This run uses the IHP SG13G2 PDK with a modified .lib file. The gates' delay, capacitance and power values were changed, so the results differ from those of the original IHP SG13G2. The other PDK files (.lef, .gds, wire RC) are unchanged.

--- src/rtl/bms_adc_spi_master.sv ---
`default_nettype none
// ============================================================================
//  Module      : bms_adc_spi_master
//  Description : SPI mode-0 master that round-robin scans channels 0..4 of an
//                external 8-channel 12-bit SAR ADC. It provides the three
//                cell-voltage samples, the pack-current sample and the
//                temperature sample to the BMS top.
//                Optional build macro BMS_ADC_AVG_EN: each channel register
//                holds a rounded two-point running average, not the raw sample.
//  Revision    : 1.0 - initial release
// ============================================================================
module bms_adc_spi_master #(
    parameter int CLK_DIV = 4,
    parameter int CS_GAP  = 8
) (
    input  logic        clk,
    input  logic        rst,
    input  logic        scan_en,
    input  logic        adc_miso,
    output logic        adc_sclk,
    output logic        adc_mosi,
    output logic        adc_cs_n,
    output logic [11:0] cell_1_voltage_adc,
    output logic [11:0] cell_2_voltage_adc,
    output logic [11:0] cell_3_voltage_adc,
    output logic [11:0] pack_current_adc,
    output logic [11:0] temperature_adc,
    output logic        sample_valid,
    output logic [2:0]  sample_ch,
    output logic        frame_done,
    output logic        busy
);

    localparam logic [7:0] c_DIV_LAST = 8'(CLK_DIV - 1);
    localparam logic [7:0] c_GAP_LAST = 8'(CS_GAP - 1);
    localparam logic [2:0] c_LAST_CH  = 3'd4;

    typedef enum logic [1:0] {
        S_IDLE  = 2'd0,
        S_SHIFT = 2'd1,
        S_DONE  = 2'd2,
        S_GAP   = 2'd3
    } state_t;

    state_t      r_state;
    state_t      w_next;
    logic [7:0]  r_div;
    logic [3:0]  r_bit;
    logic [7:0]  r_gap;
    logic        r_sclk;
    logic        r_mosi;
    logic [2:0]  r_ch;
    logic [2:0]  r_sample_ch;
    logic [11:0] r_shift;
    logic [11:0] r_cell_1;
    logic [11:0] r_cell_2;
    logic [11:0] r_cell_3;
    logic [11:0] r_current;
    logic [11:0] r_temp;

    logic        w_div_end;
    logic        w_last_bit;
    logic        w_gap_end;
    logic [15:0] w_cmd;
    logic [3:0]  w_next_bit;
    logic [11:0] w_wr_val;

    // Command word, MSB first: start, single-ended, 3-bit channel code, zeros
    assign w_cmd      = {1'b1, 1'b1, r_ch, 11'b0};
    assign w_div_end  = (r_div == c_DIV_LAST);
    assign w_last_bit = (r_bit == 4'd15);
    assign w_gap_end  = (r_gap == c_GAP_LAST);
    assign w_next_bit = r_bit + 4'd1;

    // State register
    always_ff @(posedge clk) begin
        if (rst) begin
            r_state <= S_IDLE;
        end else begin
            r_state <= w_next;
        end
    end

    // Next-state decode and state-derived outputs
    always_comb begin
        w_next       = r_state;
        adc_cs_n     = 1'b1;
        busy         = 1'b1;
        sample_valid = 1'b0;
        frame_done   = 1'b0;
        case (r_state)
            S_IDLE: begin
                busy = 1'b0;
                if (scan_en) begin
                    w_next = S_SHIFT;
                end
            end
            S_SHIFT: begin
                adc_cs_n = 1'b0;
                if (w_div_end && r_sclk && w_last_bit) begin
                    w_next = S_DONE;
                end
            end
            S_DONE: begin
                sample_valid = 1'b1;
                frame_done   = (r_ch == c_LAST_CH);
                w_next       = S_GAP;
            end
            S_GAP: begin
                if (w_gap_end) begin
                    // A frame always runs through channel 4 before scan_en is honoured
                    w_next = ((r_ch != c_LAST_CH) || scan_en) ? S_SHIFT : S_IDLE;
                end
            end
            default: begin
                w_next = S_IDLE;
            end
        endcase
    end

    // SCLK divider, bit counter, command shifter, MISO capture and gap timer
    always_ff @(posedge clk) begin
        if (rst) begin
            r_div       <= 8'd0;
            r_bit       <= 4'd0;
            r_gap       <= 8'd0;
            r_sclk      <= 1'b0;
            r_mosi      <= 1'b0;
            r_ch        <= 3'd0;
            r_sample_ch <= 3'd0;
            r_shift     <= 12'd0;
        end else begin
            case (r_state)
                S_IDLE: begin
                    r_div  <= 8'd0;
                    r_bit  <= 4'd0;
                    r_gap  <= 8'd0;
                    r_sclk <= 1'b0;
                    r_mosi <= 1'b0;
                    if (scan_en) begin
                        r_ch   <= 3'd0;
                        r_mosi <= 1'b1;
                    end
                end
                S_SHIFT: begin
                    if (w_div_end) begin
                        r_div <= 8'd0;
                        if (!r_sclk) begin
                            // Rising SCLK: the first four MISO bits are null/settle bits
                            r_sclk <= 1'b1;
                            if (r_bit >= 4'd4) begin
                                r_shift <= {r_shift[10:0], adc_miso};
                            end
                        end else begin
                            // Falling SCLK: MOSI moves at the start of the next low phase
                            r_sclk <= 1'b0;
                            if (w_last_bit) begin
                                r_mosi      <= 1'b0;
                                r_sample_ch <= r_ch;
                            end else begin
                                r_bit  <= w_next_bit;
                                r_mosi <= w_cmd[4'd15 - w_next_bit];
                            end
                        end
                    end else begin
                        r_div <= r_div + 8'd1;
                    end
                end
                S_DONE: begin
                    r_gap <= 8'd0;
                end
                S_GAP: begin
                    if (w_gap_end) begin
                        r_gap <= 8'd0;
                        r_bit <= 4'd0;
                        r_div <= 8'd0;
                        if (r_ch != c_LAST_CH) begin
                            r_ch   <= r_ch + 3'd1;
                            r_mosi <= 1'b1;
                        end else if (scan_en) begin
                            r_ch   <= 3'd0;
                            r_mosi <= 1'b1;
                        end
                    end else begin
                        r_gap <= r_gap + 8'd1;
                    end
                end
                default: begin
                    r_div <= 8'd0;
                end
            endcase
        end
    end

`ifdef BMS_ADC_AVG_EN
    logic [4:0]  r_seen;
    logic [4:0]  w_ch_onehot;
    logic [11:0] w_old;
    logic [12:0] w_sum;

    assign w_ch_onehot = 5'b00001 << r_ch;
    assign w_sum       = {1'b0, w_old} + {1'b0, r_shift} + 13'd1;

    // Select the current contents of the channel being written, and the written value
    always_comb begin
        w_old = 12'd0;
        case (r_ch)
            3'd0:    w_old = r_cell_1;
            3'd1:    w_old = r_cell_2;
            3'd2:    w_old = r_cell_3;
            3'd3:    w_old = r_current;
            3'd4:    w_old = r_temp;
            default: w_old = 12'd0;
        endcase
        w_wr_val = (|(r_seen & w_ch_onehot)) ? w_sum[12:1] : r_shift;
    end

    // Per-channel flag: the first sample after reset is stored without averaging
    always_ff @(posedge clk) begin
        if (rst) begin
            r_seen <= 5'd0;
        end else if (r_state == S_DONE) begin
            r_seen <= r_seen | w_ch_onehot;
        end
    end
`else
    assign w_wr_val = r_shift;
`endif

    // Channel result registers change only in DONE
    always_ff @(posedge clk) begin
        if (rst) begin
            r_cell_1  <= 12'd0;
            r_cell_2  <= 12'd0;
            r_cell_3  <= 12'd0;
            r_current <= 12'd0;
            r_temp    <= 12'd0;
        end else if (r_state == S_DONE) begin
            case (r_ch)
                3'd0:    r_cell_1  <= w_wr_val;
                3'd1:    r_cell_2  <= w_wr_val;
                3'd2:    r_cell_3  <= w_wr_val;
                3'd3:    r_current <= w_wr_val;
                3'd4:    r_temp    <= w_wr_val;
                default: r_cell_1  <= r_cell_1;
            endcase
        end
    end

    assign adc_sclk           = r_sclk;
    assign adc_mosi           = r_mosi;
    assign sample_ch          = r_sample_ch;
    assign cell_1_voltage_adc = r_cell_1;
    assign cell_2_voltage_adc = r_cell_2;
    assign cell_3_voltage_adc = r_cell_3;
    assign pack_current_adc   = r_current;
    assign temperature_adc    = r_temp;

endmodule
`default_nettype wire

--- config.mk ---
export PLATFORM = ihp-sg13g2
export DESIGN_NAME = bms_adc_spi_master
export DESIGN_NICKNAME = d
export VERILOG_FILES = /design/src/rtl/bms_adc_spi_master.sv
export SDC_FILE = /design/constraint.sdc
export NUM_CORES = 1
export LEC_CHECK = 0
export BUFFER_PORTS_ARGS = -buffer_cell sg13g2_buf_2
export CELL_PAD_IN_SITES_DETAIL_PLACEMENT = 2
export CELL_PAD_IN_SITES_GLOBAL_PLACEMENT = 2
export CORE_MARGIN = 20
export CORE_UTILIZATION = 40
export DETAILED_ROUTE_END_ITERATION = 12
export LIB_FILES = /design/modified/sg13g2_stdcell_typ_1p20V_25C.lib
export PLACE_DENSITY = 0.95
export SKIP_CTS_REPAIR_TIMING = 1
export SLEW_MARGIN = 20
export SYNTH_ARGS = -nofsm -noshare
export SYNTH_HDL_FRONTEND = slang
export SYNTH_SLANG_ARGS = --single-unit
--- constraint.sdc ---
create_clock -name clk -period 4.25 [get_ports clk]
set_input_delay 0 -clock clk [delete_from_list [all_inputs] [get_ports clk]]
set_output_delay 0 -clock clk [all_outputs]
set_load 0.05 [all_outputs]
--- ihp-sg13g2_excerpts/config.mk ---
# Some lines of ihp-sg13g2/config.mk
# A value set with ?= is a default, which the design's own settings replace.
export DONT_USE_CELLS += \
sg13g2_lgcp_1 \
sg13g2_sighold \
sg13g2_slgcp_1 \
sg13g2_dfrbp_2
export MIN_ROUTING_LAYER    ?= Metal2
export MAX_ROUTING_LAYER    ?= Metal5
--- ihp-sg13g2_excerpts/tech.lef ---
# Some lines of ihp-sg13g2/lef/sg13g2_tech.lef
LAYER Metal2
  TYPE ROUTING ;
  DIRECTION VERTICAL ;
  PITCH 0.48 ;
  WIDTH 0.20 ;
END Metal2
LAYER Metal3
  TYPE ROUTING ;
  DIRECTION HORIZONTAL ;
  PITCH 0.42 ;
  WIDTH 0.20 ;
END Metal3
LAYER Metal4
  TYPE ROUTING ;
  DIRECTION VERTICAL ;
  PITCH 0.48 ;
  WIDTH 0.20 ;
END Metal4
LAYER Metal5
  TYPE ROUTING ;
  DIRECTION HORIZONTAL ;
  PITCH 0.42 ;
  WIDTH 0.20 ;
END Metal5
# Some lines of ihp-sg13g2/lef/sg13g2_stdcell.lef
SITE CoreSite
  CLASS CORE ;
  SIZE 0.48 BY 3.78 ;
END CoreSite
--- ihp-sg13g2_excerpts/setRC.tcl ---
# Some lines of ihp-sg13g2/setRC.tcl
# kohm/um and pF/um, for estimates until the routed wires are extracted.
set_layer_rc -layer Metal2 -resistance 2.53519E-03 -capacitance 1.69121E-04
set_layer_rc -layer Metal3 -resistance 1.54329E-03 -capacitance 1.82832E-04
set_layer_rc -layer Metal4 -resistance 6.31424E-04 -capacitance 1.66454E-04
set_layer_rc -layer Metal5 -resistance 6.84051E-04 -capacitance 8.57431E-05
set_wire_rc -signal -resistance 2.07259E-03 -capacitance 1.73072E-04
set_wire_rc -clock -resistance 2.48603E-03 -capacitance 1.44812E-04
--- ihp-sg13g2_excerpts/modified/cells.lib ---
/* modified .lib: these are not the original PDK's values */
/* Excerpt of the modified library that the flow read. Cells: for some kinds of gate, the type with
   the most total area after synthesis of the first run. It also covers part of the worst setup path
   after layout of the first run. Delay tables are given for some arcs of that path, cut to the rows
   and columns near its slews and loads. The other tables are samples, cut to their first index
   points. Everything else is left out. */
/* /design/modified/sg13g2_stdcell_typ_1p20V_25C.lib (modified) */
library (sg13g2_stdcell_typ_1p20V_25C) {
  delay_model : table_lookup;
  capacitive_load_unit (1,pf);
  leakage_power_unit : "1pW";
  time_unit : "1ns";
  voltage_unit : "1V";
  nom_voltage : 1.2;
  power_lut_template (POWER_7x7ds1) {
    variable_1 : input_transition_time;
    variable_2 : total_output_net_capacitance;
  }
  lu_table_template (TIMING_DELAY_7x7ds1) {
    variable_1 : input_net_transition;
    variable_2 : total_output_net_capacitance;
  }
  power_lut_template (passive_POWER_7x1ds1) {
    variable_1 : input_transition_time;
  }
  cell (sg13g2_a21oi_1) {
    area : 9.072;
    cell_leakage_power : 92.7264;
    pin (Y) {
      direction : "output";
      function : "!((A1*A2)+B1)";
      timing () {
        related_pin : "A1";
        timing_sense : negative_unate;
        timing_type : combinational;
        cell_rise (TIMING_DELAY_7x7ds1) {
          index_1 ("0.0186, 0.0966, 0.174");
          index_2 ("0.001, 0.0234");
          values ( \
            "0.0609833, 0.232314", \
            "0.0944421, 0.274511", \
            "0.112758, 0.309988" \
          );
        }
      }
      internal_power () {
        related_pin : "B1";
        rise_power (POWER_7x7ds1) {
          index_1 ("0.0186, 0.0966, 0.174");
          index_2 ("0.001, 0.0234");
          values ( \
            "0.00205045, 0.00245955", \
            "0.0019961, 0.00223201", \
            "0.0021369, 0.00216202" \
          );
        }
      }
    }
    pin (A1) {
      direction : "input";
      capacitance : 0.00349615;
      rise_capacitance : 0.00346367;
      fall_capacitance : 0.00352863;
    }
    pin (A2) {
      direction : "input";
      capacitance : 0.00353741;
      rise_capacitance : 0.00359115;
      fall_capacitance : 0.00348367;
    }
    pin (B1) {
      direction : "input";
      capacitance : 0.00333882;
      rise_capacitance : 0.00342061;
      fall_capacitance : 0.00325704;
    }
  }
  cell (sg13g2_and2_1) {
    area : 9.072;
    cell_leakage_power : 83.9421;
    pin (X) {
      direction : "output";
      function : "(A*B)";
      timing () {
        related_pin : "A";
        timing_sense : positive_unate;
        timing_type : combinational;
        cell_rise (TIMING_DELAY_7x7ds1) {
          index_1 ("0.0186, 0.0966");
          index_2 ("0.001, 0.0234");
          values ( \
            "0.0934795, 0.190466", \
            "0.138867, 0.237225" \
          );
        }
      }
    }
    pin (A) {
      direction : "input";
      capacitance : 0.00246628;
      rise_capacitance : 0.00246804;
      fall_capacitance : 0.00246452;
    }
    pin (B) {
      direction : "input";
      capacitance : 0.00246004;
      rise_capacitance : 0.00251181;
      fall_capacitance : 0.00240826;
    }
  }
  cell (sg13g2_buf_1) {
    area : 7.2576;
    cell_leakage_power : 88.2536;
    pin (X) {
      direction : "output";
      function : "A";
    }
    pin (A) {
      direction : "input";
      capacitance : 0.00287451;
      rise_capacitance : 0.00291177;
      fall_capacitance : 0.00283724;
    }
  }
  cell (sg13g2_buf_2) {
    area : 9.072;
    pin (X) {
      direction : "output";
      function : "A";
      timing () {
        related_pin : "A";
        timing_sense : positive_unate;
        timing_type : combinational;
        cell_rise (TIMING_DELAY_7x7ds1) {
          index_1 ("0.174, 0.3294, 0.6408, 1.263");
          index_2 ("0.001, 0.0468, 0.078");
          values ( \
            "0.228402, 0.369432, 0.454373", \
            "0.296416, 0.445651, 0.529209", \
            "0.389818, 0.558233, 0.640914", \
            "0.516215, 0.714816, 0.799111" \
          );
        }
      }
    }
    pin (A) {
      direction : "input";
      capacitance : 0.00332646;
      rise_capacitance : 0.00338201;
      fall_capacitance : 0.00327091;
    }
  }
  cell (sg13g2_dfrbpq_1) {
    area : 48.9888;
    cell_leakage_power : 403.308;
    pin (Q) {
      direction : "output";
      function : "IQ";
      timing () {
        related_pin : "CLK";
        timing_sense : non_unate;
        timing_type : rising_edge;
        cell_rise (TIMING_DELAY_7x7ds1) {
          index_1 ("0.0186, 0.0966, 0.174");
          index_2 ("0.039, 0.0648, 0.108");
          values ( \
            "0.497959, 0.633075, 0.857814", \
            "0.569892, 0.704334, 0.929222", \
            "0.617901, 0.752323, 0.977141" \
          );
        }
      }
    }
    pin (CLK) {
      direction : "input";
      capacitance : 0.00232653;
      rise_capacitance : 0.00249425;
      fall_capacitance : 0.00213085;
      internal_power () {
        rise_power (passive_POWER_7x1ds1) {
          index_1 ("0.0186, 0.0966, 0.174");
          values ( \
            "0.0115991, 0.0111935, 0.0112212" \
          );
        }
      }
    }
    pin (D) {
      direction : "input";
      capacitance : 0.00119248;
      rise_capacitance : 0.00118401;
      fall_capacitance : 0.00120096;
    }
    pin (RESET_B) {
      direction : "input";
      capacitance : 0.00427279;
      rise_capacitance : 0.00428114;
      fall_capacitance : 0.00426584;
    }
    ff (IQ,IQN) {
      clear : "RESET_B'";
      clocked_on : "CLK";
      next_state : "D";
    }
  }
  cell (sg13g2_inv_1) {
    area : 5.4432;
    cell_leakage_power : 49.1425;
    pin (Y) {
      direction : "output";
      function : "!(A)";
      timing () {
        related_pin : "A";
        timing_sense : negative_unate;
        timing_type : combinational;
        cell_rise (TIMING_DELAY_7x7ds1) {
          index_1 ("0.0186, 0.0966, 0.174, 0.3294, 0.6408");
          index_2 ("0.001, 0.0234, 0.039, 0.0648");
          values ( \
            "0.0331092, 0.136684, 0.206301, 0.321219", \
            "0.0641318, 0.20508, 0.277471, 0.392761", \
            "0.0796295, 0.259258, 0.340092, 0.460384", \
            "0.0989345, 0.34307, 0.445027, 0.584915", \
            "0.121588, 0.464789, 0.602251, 0.785121" \
          );
        }
      }
    }
    pin (A) {
      direction : "input";
      capacitance : 0.00286745;
      rise_capacitance : 0.0029192;
      fall_capacitance : 0.00281571;
    }
  }
  cell (sg13g2_mux2_1) {
    area : 18.144;
    cell_leakage_power : 160.12;
    pin (X) {
      direction : "output";
      function : "(!S*A0)+(S*A1)";
      timing () {
        related_pin : "A0";
        timing_sense : positive_unate;
        timing_type : combinational;
        cell_rise (TIMING_DELAY_7x7ds1) {
          index_1 ("0.0186, 0.0966, 0.174");
          index_2 ("0.001, 0.0234");
          values ( \
            "0.119754, 0.2268", \
            "0.173586, 0.281136", \
            "0.210218, 0.319122" \
          );
        }
      }
    }
    pin (A0) {
      direction : "input";
      capacitance : 0.00297519;
      rise_capacitance : 0.00302062;
      fall_capacitance : 0.00292975;
    }
    pin (A1) {
      direction : "input";
      capacitance : 0.00308653;
      rise_capacitance : 0.00313178;
      fall_capacitance : 0.00304128;
    }
    pin (S) {
      direction : "input";
      capacitance : 0.00540383;
      rise_capacitance : 0.00545335;
      fall_capacitance : 0.00535431;
    }
  }
  cell (sg13g2_nand2_1) {
    area : 7.2576;
    cell_leakage_power : 77.9958;
    pin (Y) {
      direction : "output";
      function : "!(A*B)";
      internal_power () {
        related_pin : "B";
        rise_power (POWER_7x7ds1) {
          index_1 ("0.0186, 0.0966, 0.174");
          index_2 ("0.001, 0.0234, 0.039");
          values ( \
            "0.00168797, 0.00181564, 0.00179428", \
            "0.00155596, 0.00169785, 0.00170234", \
            "0.00165664, 0.00164448, 0.00167659" \
          );
        }
      }
    }
    pin (A) {
      direction : "input";
      capacitance : 0.00256848;
      rise_capacitance : 0.0026056;
      fall_capacitance : 0.00253136;
    }
    pin (B) {
      direction : "input";
      capacitance : 0.00265053;
      rise_capacitance : 0.00275547;
      fall_capacitance : 0.00254558;
    }
  }
  cell (sg13g2_nand2b_1) {
    area : 9.072;
    pin (Y) {
      direction : "output";
      function : "!(!A_N*B)";
      timing () {
        related_pin : "B";
        timing_sense : negative_unate;
        timing_type : combinational;
        cell_fall (TIMING_DELAY_7x7ds1) {
          index_1 ("0.174, 0.3294");
          index_2 ("0.001, 0.0234");
          values ( \
            "0.0852313, 0.224679", \
            "0.106228, 0.28224" \
          );
        }
      }
    }
    pin (A_N) {
      direction : "input";
      capacitance : 0.00199554;
      rise_capacitance : 0.00202217;
      fall_capacitance : 0.00196891;
    }
    pin (B) {
      direction : "input";
      capacitance : 0.00269258;
      rise_capacitance : 0.0027979;
      fall_capacitance : 0.00258727;
    }
  }
  cell (sg13g2_nand3_1) {
    area : 9.072;
    pin (Y) {
      direction : "output";
      function : "!(A*B*C)";
      timing () {
        related_pin : "B";
        timing_sense : negative_unate;
        timing_type : combinational;
        cell_fall (TIMING_DELAY_7x7ds1) {
          index_1 ("0.0186, 0.0966, 0.174");
          index_2 ("0.0234, 0.039");
          values ( \
            "0.213167, 0.318258", \
            "0.252063, 0.357685", \
            "0.28771, 0.395176" \
          );
        }
      }
    }
    pin (A) {
      direction : "input";
      capacitance : 0.002563;
      rise_capacitance : 0.00259501;
      fall_capacitance : 0.00253098;
    }
    pin (B) {
      direction : "input";
      capacitance : 0.00267845;
      rise_capacitance : 0.00277227;
      fall_capacitance : 0.00258462;
    }
    pin (C) {
      direction : "input";
      capacitance : 0.00265146;
      rise_capacitance : 0.00275922;
      fall_capacitance : 0.0025437;
    }
  }
  cell (sg13g2_nor2_1) {
    area : 7.2576;
    cell_leakage_power : 63.8511;
    pin (Y) {
      direction : "output";
      function : "!(A+B)";
      timing () {
        related_pin : "A";
        timing_sense : negative_unate;
        timing_type : combinational;
        cell_rise (TIMING_DELAY_7x7ds1) {
          index_1 ("0.0186, 0.0966");
          index_2 ("0.001, 0.0234, 0.039");
          values ( \
            "0.0608245, 0.25073, 0.380909", \
            "0.0951354, 0.295858, 0.426475" \
          );
        }
      }
    }
    pin (A) {
      direction : "input";
      capacitance : 0.00364882;
      rise_capacitance : 0.00361462;
      fall_capacitance : 0.00368302;
    }
    pin (B) {
      direction : "input";
      capacitance : 0.00350287;
      rise_capacitance : 0.00359132;
      fall_capacitance : 0.00341441;
    }
  }
  cell (sg13g2_o21ai_1) {
    area : 9.072;
    cell_leakage_power : 115.242;
    pin (Y) {
      direction : "output";
      function : "!((A1+A2)*B1)";
      timing () {
        related_pin : "A1";
        timing_sense : negative_unate;
        timing_type : combinational;
        cell_rise (TIMING_DELAY_7x7ds1) {
          index_1 ("0.0186, 0.0966, 0.174");
          index_2 ("0.001, 0.0234");
          values ( \
            "0.0728572, 0.243753", \
            "0.10393, 0.279075", \
            "0.124134, 0.309304" \
          );
        }
      }
    }
    pin (A1) {
      direction : "input";
      capacitance : 0.00310183;
      rise_capacitance : 0.00318705;
      fall_capacitance : 0.00301661;
    }
    pin (A2) {
      direction : "input";
      capacitance : 0.00307335;
      rise_capacitance : 0.00324534;
      fall_capacitance : 0.00290137;
    }
    pin (B1) {
      direction : "input";
      capacitance : 0.00295286;
      rise_capacitance : 0.00303565;
      fall_capacitance : 0.00287007;
    }
  }
  cell (sg13g2_or4_2) {
    area : 16.3296;
    cell_leakage_power : 154.777;
    pin (X) {
      direction : "output";
      function : "(A+B+C+D)";
      timing () {
        related_pin : "A";
        timing_sense : positive_unate;
        timing_type : combinational;
        cell_rise (TIMING_DELAY_7x7ds1) {
          index_1 ("0.0186, 0.0966");
          index_2 ("0.001, 0.0468, 0.078");
          values ( \
            "0.094035, 0.185538, 0.239209", \
            "0.14895, 0.240755, 0.294381" \
          );
        }
      }
    }
    pin (A) {
      direction : "input";
      capacitance : 0.00264496;
      rise_capacitance : 0.00265596;
      fall_capacitance : 0.00263395;
    }
    pin (B) {
      direction : "input";
      capacitance : 0.00256998;
      rise_capacitance : 0.00260306;
      fall_capacitance : 0.00253691;
    }
    pin (C) {
      direction : "input";
      capacitance : 0.0025374;
      rise_capacitance : 0.00258759;
      fall_capacitance : 0.00248722;
    }
    pin (D) {
      direction : "input";
      capacitance : 0.0024494;
      rise_capacitance : 0.00255769;
      fall_capacitance : 0.00234113;
    }
  }
  cell (sg13g2_tiehi) {
    area : 7.2576;
    cell_leakage_power : 49.9368;
    pin (L_HI) {
      direction : "output";
      function : "1";
    }
  }
  cell (sg13g2_xnor2_1) {
    area : 14.5152;
    cell_leakage_power : 255.145;
    pin (Y) {
      direction : "output";
      function : "!(A^B)";
      timing () {
        related_pin : "A";
        timing_sense : non_unate;
        timing_type : combinational;
        cell_rise (TIMING_DELAY_7x7ds1) {
          index_1 ("0.0186, 0.0966");
          index_2 ("0.001, 0.0234");
          values ( \
            "0.0908415, 0.311313", \
            "0.136836, 0.365034" \
          );
        }
      }
    }
    pin (A) {
      direction : "input";
      capacitance : 0.00550935;
      rise_capacitance : 0.00554188;
      fall_capacitance : 0.00547683;
    }
    pin (B) {
      direction : "input";
      capacitance : 0.00498654;
      rise_capacitance : 0.00500742;
      fall_capacitance : 0.00496567;
    }
  }
}
The following results are with the modified .lib, not the original.
The excerpt's cells in the synthesized netlist of the first run.
Cells by type: dfrbpq_1 (count 102, area 4996.9 um^2); nand2_1 (count 157, area 1139.4 um^2); a21oi_1 (count 82, area 743.9 um^2); nor2_1 (count 26, area 188.7 um^2); buf_1 (count 22, area 159.7 um^2); o21ai_1 (count 17, area 154.2 um^2); buf_2 (count 9, area 81.6 um^2); nand2b_1 (count 9, area 81.6 um^2); inv_1 (count 12, area 65.3 um^2); or4_2 (count 4, area 65.3 um^2); and2_1 (count 7, area 63.5 um^2); nand3_1 (count 7, area 63.5 um^2); xnor2_1 (count 4, area 58.1 um^2); mux2_1 (count 2, area 36.3 um^2); tiehi (count 1, area 7.3 um^2); other types (27) (count 78, area 1063.2 um^2); all cells (count 539, area 8968.5 um^2).

Cell delays on the worst setup path of the routed design of the first run. Extracted parasitics: loads include the wires, and delays are computed at the effective capacitance, not at the whole load.

Path kind: reg2out. Launch clock arrival: 0.7273 ns.

Arc by arc: dfrbpq_1 (arc CLK to Q, edge in and out rise to rise, input wire delay 0.0000 ns, input slew 0.0782 ns, load 0.0406 pF, arc delay 0.5611 ns); buf_2 (arc A to X, edge in and out rise to rise, input wire delay 0.0007 ns, input slew 0.3186 ns, load 0.0379 pF, arc delay 0.4111 ns); nand2b_1 (arc B to Y, edge in and out rise to fall, input wire delay 0.0003 ns, input slew 0.1782 ns, load 0.0137 pF, arc delay 0.1650 ns); inv_1 (arc A to Y, edge in and out fall to rise, input wire delay 0.0002 ns, input slew 0.1209 ns, load 0.0131 pF, arc delay 0.1519 ns); nand3_1 (arc B to Y, edge in and out rise to fall, input wire delay 0.0001 ns, input slew 0.1258 ns, load 0.0355 pF, arc delay 0.3478 ns); inv_1 (arc A to Y, edge in and out fall to rise, input wire delay 0.0001 ns, input slew 0.3802 ns, load 0.0373 pF, arc delay 0.4583 ns); buf_2 (arc A to X, edge in and out rise to rise, input wire delay 0.0011 ns, input slew 0.3667 ns, load 0.0532 pF, arc delay 0.4757 ns).

Arrival time: 3.3017 ns. Data required time: 4.2500 ns. Setup slack: 0.9483 ns.

The following results are with the modified .lib, not the original.
==> impl_metrics.toml, run 1 <==
[synthesis]
synthFlopType = "dfrbpq_1"
synth_seq_cells = 102
synthTopCellsByArea = "dfrbpq_1, nand2_1, a21oi_1"
synth_top_area_share_pct = 55.7
synth_warnings = 1
synthTopCellsByCount = "nand2_1, dfrbpq_1, a21oi_1"
synth_seq_area_share_pct = 55.7
synth_area_mm2 = 0.00897
synth_top_area_cell = "dfrbpq_1"
syn_avg_cell_area_um2 = 16.6
synthesis.instances = 539
synth_most_common_cell = "nand2_1"
ys_types = 42

[timing]
fmax_mhz = 303
final_hold_viol_count = 0
final.setup.tns_ns = 0
rsz0062_at_grt = "false"
min_period_over_period_pct = 77.7
worstMarginPinSlew_ns = 0.597
worst_slack_ns = 0.948
finalSetupViolations = 0
drv_slew = 0
holdWs_ns = 0.387
drv_fanout = 1
fin_skew_ns = 0.00587
finalCriticalPeriod_ns = 3.30
max_slew_margin_pct = 76.2

[cts]
cts_buffer_depth = 2
htree_levels = 4
cts_buffers = 17
clock_tree.root_cell = "buf_8"
cts_tree = "built"
cts.clk_slew.worst_paths_ns = 0.08
cts.sinks = 102
clkLatencyLatePin_ns = 0.73

[routing]
metal2_length_um = 14000
vias = 4287
drc = 0
drt-pass1-iter-count = 4
ant_nets = 0
dr.first_iter.drc_count = 208
metal3_length_um = 8620
wirelength_um = 23100
wl_metal4_um = 518
wl_per_cell_um = 31.2
via_per_inst = 5.79

[grt]
grt_pass1_wl_um = 35200
grt_max_degree = 17
track_usage_pct = 8.72
grt_pass1_vias = 4620
grt_overflow = 0
antenna_found_initial = 0

[die]
start_util_pct = 41.8
taps = 0
io_pins = 73
die_h_um = 190
fp.coreArea_mm2 = 0.0214
die_w_um = 190
dieArea_mm2 = 0.0360
std_cell_rows = 38

[run_status]
violations = "fanout limit"
run_status = "finished with violations"

[cells_and_area]
n_antenna_cell = 0
finalInstanceArea_mm2 = 0.0111
final_cells = 740
drive_above_1_share_pct = 16.6
final_nets = 736
area_growth_pct = 23.4

[worst_setup_path]
start_kind = "flop"
cp_max_fo = 8
reg2reg_depth = 8
r2r-end = "temperature_adc[8]$_SDFFE_PP0P_"
cp_data_arrival_time_ns = 3.30
r2r-start = "r_state[1]$_SDFFE_PP0P_"
cp-end-kind = "output pin"
worstSetupPathType = "flop to output pin"
cp.required_ns = 4.25
worstPathCellList = "buf_2, nand2b_1, inv_1, nand3_1, inv_1, buf_2"
reg2reg_slack_ns = 1.17
slowest_stage = "dfrbpq_1"
crit_path_max_incr_delay_ns = 0.56

[place]
portBuffers = 72
pre_cts_ws_ns = 1.33
dp_cells = 710
hpwlAfterDp_um = 16200
placed_area_mm2 = 0.0102
globalplace.congestion = 0.511

[job]
cap_violations = 0

[hold_path]
holdCritStartpoint = "adc_miso"
hold_depth = 4
whs_endpoint = "r_shift[0]$_SDFFE_PP0P_"
hp-class = "primary input to flop"

[power_and_ir_drop]
power_density_mw_per_mm2 = 211
p_leak_nw = 584
vdd_drop_max_v = 0.00431
cells by family (layout without fill, tap and decap cells):
| logic type | Yosys count | in the layout | share of synthesized area, % |
|---|---|---|---|
| multiplexers | 2 | 2 | 0.405 |
| other | 1 | 102 | 0.0809 |
| buffers and inverters | 54 | 154 | 5.95 |
| AND/OR/NAND/NOR | 257 | 257 | 24.1 |
| XOR/XNOR | 8 | 8 | 1.29 |
| AO/OA/AOI/OAI | 115 | 115 | 12.5 |
| flip-flops | 102 | 102 | 55.7 |
power breakdown:
group	total [mW]	internal (mW)	switching, mW
Clock	0.938	0.627	0.310
Sequential	1.35	1.35	0.00124
Combinational	0.0497	0.0133	0.0363
worst max path at each step:
stage | startpoint | end | slack (ns) | depth (start not counted)
2_1_floorplan | r_state[0]$_SDFFE_PP0P_ | temperature_adc[10]$_SDFFE_PP0P_ | 1.85 | 9
3_3_place_gp | r_state[1]$_SDFFE_PP0P_ | temperature_adc[1]$_SDFFE_PP0P_ | 1.51 | 8
3_5_place_dp | r_state[1]$_SDFFE_PP0P_ | temperature_adc[5]$_SDFFE_PP0P_ | 1.33 | 8
4_1_cts | r_state[1]$_SDFFE_PP0P_ | frame_done | 0.96 | 6
5_1_grt | r_state[1]$_SDFFE_PP0P_ | frame_done | 0.74 | 6
6_report | r_state[1]$_SDFFE_PP0P_ | frame_done | 0.95 | 6
sequential cells by signal (all words and copies together) (netlist names):
signal and count:
temperature_adc 12, r_bit 4, pack_current_adc 12, r_div 8, r_ch 3, cell_2_voltage_adc 12, r_state 2, cell_1_voltage_adc 12
r_gap 8, r_shift 12, adc_sclk 1, adc_mosi 1, cell_3_voltage_adc 12, sample_ch 3
through the flow:
step | total power, mW | utilization (%)
2_1_floorplan | 1.42 | -
3_5_place_dp | 1.42 | 47.5
4_1_cts | 2.34 | 51.4
3_3_place_gp | 1.42 | 47.5
5_1_grt | 2.39 | 51.6
6_report | 2.33 | 51.6
cell usage in the layout, fill, tap and decap left out, types with 3 or more instances in the layout:
cell,instances
inv_1,12
nand2_2,10
buf_16,16
nand3_1,7
xnor2_1,4
a21oi_1,82
nor2b_1,6
nand2b_1,9
or4_2,4
buf_2,73
buf_1,47
or3_1,3
dfrbpq_1,102
tiehi,102
a221oi_1,3
nor3_1,3
nor2_1,26
nand3b_1,4
dlygate4sd3_1,3
a21oi_2,10
and2_1,7
o21ai_1,17
nand4_1,4
nor4_1,4
nand2_1,157
xor2_1,4
critical path, delay by kind of cell, from the launching register on:
kind                   cells  cell delay [ns]
buffers and inverters      4             1.50
DFF                        1             0.56
and+or+nand+nor            2             0.52
metal layers:
metal | vias to the layer above | share of wire (%) | global-route usage (%)
Metal1 | 2159 | - | -
Metal2 | 2076 | 60 | 25.0
Metal3 | 52 | 37 | 11.5
Metal4 | 0 | 2.2 | 0
Metal5 | - | 0 | 0
cell type report:
| cell class | instances | area (um^2) |
|---|---|---|
| tie cells | 102 | 740 |
| inverters | 14 | 94.3 |
| multi-input cells | 382 | 3430 |
| clock buffers | 27 | 822 |
| flip-flops and latches | 102 | 5000 |
| repair buffers | 113 | 980 |
| fillers | 1355 | 10400 |
Note: power is estimated with default switching activity, not from simulation.
==> run 2, diff against run 1 <==
--- a/config.mk
+++ b/config.mk
@@ -9,10 +9,10 @@
 export CELL_PAD_IN_SITES_DETAIL_PLACEMENT = 2
 export CELL_PAD_IN_SITES_GLOBAL_PLACEMENT = 2
 export CORE_MARGIN = 20
-export CORE_UTILIZATION = 40
+export CORE_UTILIZATION = 34
 export DETAILED_ROUTE_END_ITERATION = 12
 export LIB_FILES = /design/modified/sg13g2_stdcell_typ_1p20V_25C.lib
-export PLACE_DENSITY = 0.95
+export PLACE_DENSITY = 0.87
 export SKIP_CTS_REPAIR_TIMING = 1
 export SLEW_MARGIN = 20
 export SYNTH_ARGS = -nofsm -noshare
==> constraint.sdc (replaced) <==
create_clock -name clk -period 2.9 [get_ports clk]
set_input_delay 0 -clock clk [delete_from_list [all_inputs] [get_ports clk]]
set_output_delay 0 -clock clk [all_outputs]
set_load 0.05 [all_outputs]
The following results are with the modified .lib, not the original.
==> run 2 against run 1 <==
  * The flow still finishes with violations (fanout limit)
  * Hold slack worse by 0.029 ns
  * Count of clock-buffer cells in the layout did not move
  * First-iteration DRC count increased by 2.4%
  * Sequential cell count is the same
  * Wire length shrank 7.5%
  * Via count fell by 2.9%
  * Utilization decreased by 8.4 points
  * Highest routed layer unchanged
==> impl_metrics.toml, run 2 (synthesis results as in run 1) <==
[cts]
cts_buffers = 17
cts.sinks = 102
cts_buffer_depth = 2
clock_tree.root_cell = "buf_8"
cts.clk_slew.worst_paths_ns = 0.08
htree_levels = 4
cts_tree = "built"
clkLatencyLatePin_ns = 0.73

[grt]
antenna_found_initial = 0
grt_pass1_vias = 4592
track_usage_pct = 7.07
grt_max_degree = 17
grt_pass1_wl_um = 33300
grt_overflow = 0

[cells_and_area]
n_antenna_cell = 0
area_growth_pct = 24.1
final_nets = 743
finalInstanceArea_mm2 = 0.0111
final_cell_mix = "nand2_1, tiehi, dfrbpq_1"
final_common_cell = "nand2_1"
drive_above_1_share_pct = 17.1

[die]
io_pins = 73
taps = 0
die_w_um = 202
std_cell_rows = 42
start_util_pct = 34.8
fp.coreArea_mm2 = 0.0258
dieArea_mm2 = 0.0410
die_h_um = 202

[timing]
drv_fanout = 1
worstMarginPinSlew_ns = 0.547
drv_slew = 0
worst_slack_ns = 0.252
final.setup.tns_ns = 0
final_hold_viol_count = 0
max_slew_margin_pct = 78.2
holdWs_ns = 0.358
fin_skew_ns = 0.0198
rsz0062_at_grt = "false"
finalSetupViolations = 0
fmax_mhz = 378
min_period_over_period_pct = 91.3
finalCriticalPeriod_ns = 2.65

[job]
cap_violations = 0

[worst_setup_path]
reg2reg_slack_ns = 0.40
cp-end-kind = "output pin"
reg2reg_depth = 7
start_kind = "flop"
cp_data_arrival_time_ns = 2.65
critPathLaunch = "r_state[0]$_SDFFE_PP0P_"
worstSetupPathType = "flop to output pin"
crit_end = "frame_done"
cp.required_ns = 2.90
slowest_stage = "dfrbpq_1"
worstPathCellList = "nand2b_1, inv_1, nand3_1, inv_2, buf_2, buf_2"
crit_path_max_incr_delay_ns = 0.50
cp_max_fo = 7
r2r-end = "cell_3_voltage_adc[8]$_SDFFE_PP0P_"
cp_num_buf_inv = 4
cp_top_family = "buffers and inverters"
path_depth = 6
r2r-start = "r_state[0]$_SDFFE_PP0P_"
cp_common_cell = "buf_2"

[run_status]
violations = "fanout limit"
run_status = "finished with violations"

[power_and_ir_drop]
fin_total_pwr_mw = 3.41
power_density_mw_per_mm2 = 306
vdd_drop_max_v = 0.0118
p_leak_nw = 812

[place]
hpwlAfterDp_um = 16200
pre_cts_ws_ns = 0.346
globalplace.congestion = 0.548
portBuffers = 72
placed_area_mm2 = 0.0102

[routing]
ant_nets = 0
via_per_inst = 5.57
dr.first_iter.drc_count = 213
drc = 0
wirelength_um = 21400
drt-pass1-iter-count = 4
vias = 4161
wl_per_cell_um = 28.6

[hold_path]
hp-class = "primary input to flop"
-- run 2: cell types whose count changed in the layout (fill, tap and decap cells not counted) --
cell,before,now
dfrbpq_1,102,101
buf_4,0,1
buf_1,47,51
inv_2,0,1
buf_2,73,75
dfrbpq_2,0,1
inv_1,12,11
-- run 2: report_power, final --
| part | total [mW] | switching [mW] | internal (mW) |
|---|---|---|---|
| logic | 0.0709 | 0.0509 | 0.0200 |
| registers | 1.98 | 0.00261 | 1.97 |
| clock network | 1.36 | 0.442 | 0.918 |
| total | 3.41 | 0.496 | 2.91 |
-- run 2: stage by stage --
step                instances  utilization (%)
finish                    747             43.2
global route              747             43.2
CTS                       742             42.9
detailed placement        715             39.8
global placement          715             39.8
floorplan                 640                -
-- run 2: how the worst min path moves through the flow --
stage | from | end | cells after the start | slack (ns)
after floorplan | adc_miso | r_shift[0]$_SDFFE_PP0P_ | 2 | 0.17
after global placement | adc_miso | r_shift[0]$_SDFFE_PP0P_ | 3 | 0.35
after detailed placement | adc_miso | r_shift[0]$_SDFFE_PP0P_ | 3 | 0.36
after CTS | adc_miso | r_shift[0]$_SDFFE_PP0P_ | 3 | -0.43
after global routing | adc_miso | r_shift[0]$_SDFFE_PP0P_ | 4 | 0.30
final | adc_miso | r_shift[0]$_SDFFE_PP0P_ | 4 | 0.36
-- run 2: area by class of cell --
type,count,area [um^2]
inverters,14,96.2
fillers,1703,14600
flip-flops and latches,102,5000
clock buffers,27,822
repair buffers,120,1040
tie cells,102,740
multi-input cells,382,3430
-- run 2: per-layer routing --
metal	wire, um	part of all wire (%)	vias up	global-route usage (%)
Metal2	12700	59	1941	19.6
Metal5	0	0	-	0
Metal3	8270	39	39	9.79
Metal1	-	-	2181	-
Metal4	405	1.9	0	0
-- run 2: worst min-delay path, delay by kind of cell --
family / cells / cell delay (ns)
buffers and inverters: 2 / 0.89
AO/OA/AOI/OAI: 1 / 0.08
AND/OR/NAND/NOR: 1 / 0.06
==> run 3, diff against run 2 <==
--- a/config.mk
+++ b/config.mk
@@ -12,7 +12,7 @@
 export CORE_UTILIZATION = 34
 export DETAILED_ROUTE_END_ITERATION = 12
 export LIB_FILES = /design/modified/sg13g2_stdcell_typ_1p20V_25C.lib
-export PLACE_DENSITY = 0.87
+export PLACE_DENSITY_LB_ADDON = 0.1
 export SKIP_CTS_REPAIR_TIMING = 1
 export SLEW_MARGIN = 20
 export SYNTH_ARGS = -nofsm -noshare
The following results are with the modified .lib, not the original.
==> run 3 against run 2 <==
  * The flow still finishes with violations (fanout limit)
  * Sequential power is essentially flat
  * Clock power barely moved
  * Clock skew grew 0.0018 ns
  * Hold slack lost 0.0094 ns
  * Non-clock buffer count down 4
  * Via count decreased by 2.9%
  * Critical endpoint unchanged
  * Largest power group unchanged
==> impl_metrics.toml, run 3 (synthesis results as in run 1) <==
[routing]
wirelength_um = 20600
drt-pass1-iter-count = 6
drc = 0
wl_per_cell_um = 27.7
ant_nets = 0
vias = 4040
via_per_inst = 5.44
dr.first_iter.drc_count = 170

[cts]
cts_tree = "built"
cts_buffers = 17
clkLatencyLatePin_ns = 0.74
htree_levels = 4
cts.sinks = 102
clock_tree.root_cell = "buf_8"
cts.clk_slew.worst_paths_ns = 0.08
cts_buffer_depth = 2

[timing]
worstMarginPinSlew_ns = 0.555
finalCriticalPeriod_ns = 2.60
drv_fanout = 1
drv_slew = 0
fmax_mhz = 385
holdWs_ns = 0.348
worst_slack_ns = 0.302
final.setup.tns_ns = 0
fin_skew_ns = 0.0216
min_period_over_period_pct = 89.6
max_slew_margin_pct = 77.9
finalSetupViolations = 0
rsz0062_at_grt = "false"
final_hold_viol_count = 0

[power_and_ir_drop]
p_leak_nw = 805
p_sw_mw = 0.496
p_int_mw = 2.91
p_seq_share_pct = 58.0
fin_total_pwr_mw = 3.41
power_density_mw_per_mm2 = 307
vdd_drop_max_v = 0.0110
p_clk_share_pct = 40.0
p_comb_share_pct = 2.0
switching_share_pct = 14.6

[worst_setup_path]
worstSetupPathType = "flop to output pin"
r2r-end = "cell_3_voltage_adc[11]$_SDFFE_PP0P_"
start_kind = "flop"
reg2reg_slack_ns = 0.41
cp.required_ns = 2.90
cp_data_arrival_time_ns = 2.60
cp-end-kind = "output pin"
reg2reg_depth = 7
cp_max_fo = 7
r2r-start = "r_state[0]$_SDFFE_PP0P_"

[die]
start_util_pct = 34.8
std_cell_rows = 42
die_w_um = 202
dieArea_mm2 = 0.0410
die_h_um = 202
taps = 0
io_pins = 73
fp.coreArea_mm2 = 0.0258

[run_status]
violations = "fanout limit"
run_status = "finished with violations"

[grt]
grt_pass1_vias = 4336
grt_overflow = 0
grt_max_degree = 17
grt_pass1_wl_um = 31600
track_usage_pct = 6.79
antenna_found_initial = 0

[hold_path]
whs_endpoint = "r_shift[0]$_SDFFE_PP0P_"
holdCritStartpoint = "adc_miso"
hp-class = "primary input to flop"
hold_depth = 4

[place]
hpwlAfterDp_um = 15900
portBuffers = 72
placed_area_mm2 = 0.0102
pre_cts_ws_ns = 0.341
dp_cells = 713
globalplace.congestion = 0.534

[cells_and_area]
final_cells = 743
area_growth_pct = 23.6
drive_above_1_share_pct = 16.6
n_antenna_cell = 0
final_nets = 739
final_util_pct = 43.0
finalInstanceArea_mm2 = 0.0111
final_common_cell = "nand2_1"
final_cell_mix = "nand2_1, dfrbpq_1, tiehi"

[job]
cap_violations = 0
-- run 3: power by group through the flow --
stage / logic, mW / registers, mW / clock network, mW
after floorplan: 0.0521 / 2.03 / 0
final: 0.0684 / 1.98 / 1.36
after global routing: 0.0771 / 1.97 / 1.46
after global placement: 0.0633 / 2.02 / 0
after CTS: 0.0641 / 1.97 / 1.39
after detailed placement: 0.0640 / 2.02 / 0
-- run 3: critical path, cell delays in order (launching register included) --
cell,delay [ns]
dfrbpq_1,0.49
nand2b_1,0.20
inv_1,0.16
nand3_1,0.35
inv_2,0.26
buf_2,0.42
-- run 3: worst max-delay path by stage --
stage / depth (start not counted) / endpoint / start / slack, ns
3_3_place_gp: 7 / temperature_adc[4]$_SDFFE_PP0P_ / r_state[0]$_SDFFE_PP0P_ / 0.44
4_1_cts: 5 / frame_done / r_state[1]$_SDFFE_PP0P_ / 0.09
3_5_place_dp: 7 / temperature_adc[4]$_SDFFE_PP0P_ / r_state[1]$_SDFFE_PP0P_ / 0.34
6_report: 5 / frame_done / r_state[0]$_SDFFE_PP0P_ / 0.30
5_1_grt: 5 / frame_done / r_state[1]$_SDFFE_PP0P_ / 0.07
2_1_floorplan: 9 / temperature_adc[10]$_SDFFE_PP0P_ / r_state[0]$_SDFFE_PP0P_ / 0.50
-- run 3: area by class of cell --
class                      instances  area, um^2
inverter                          14        96.2
clock buffer                      27         822
timing repair buffer             116        1000
multi-input combinational        382        3430
fill                            1745       14700
sequential                       102        5000
tie                              102         740
-- run 3: per-layer routing --
metal | routed length (um) | track usage [%] | share of wire [%] | up-vias
Metal3 | 8170 | 9.57 | 40 | 14
Metal2 | 12300 | 18.6 | 60 | 1850
Metal4 | 108 | 0 | 0.52 | 0
Metal5 | 0 | 0 | 0 | -
Metal1 | - | - | - | 2176
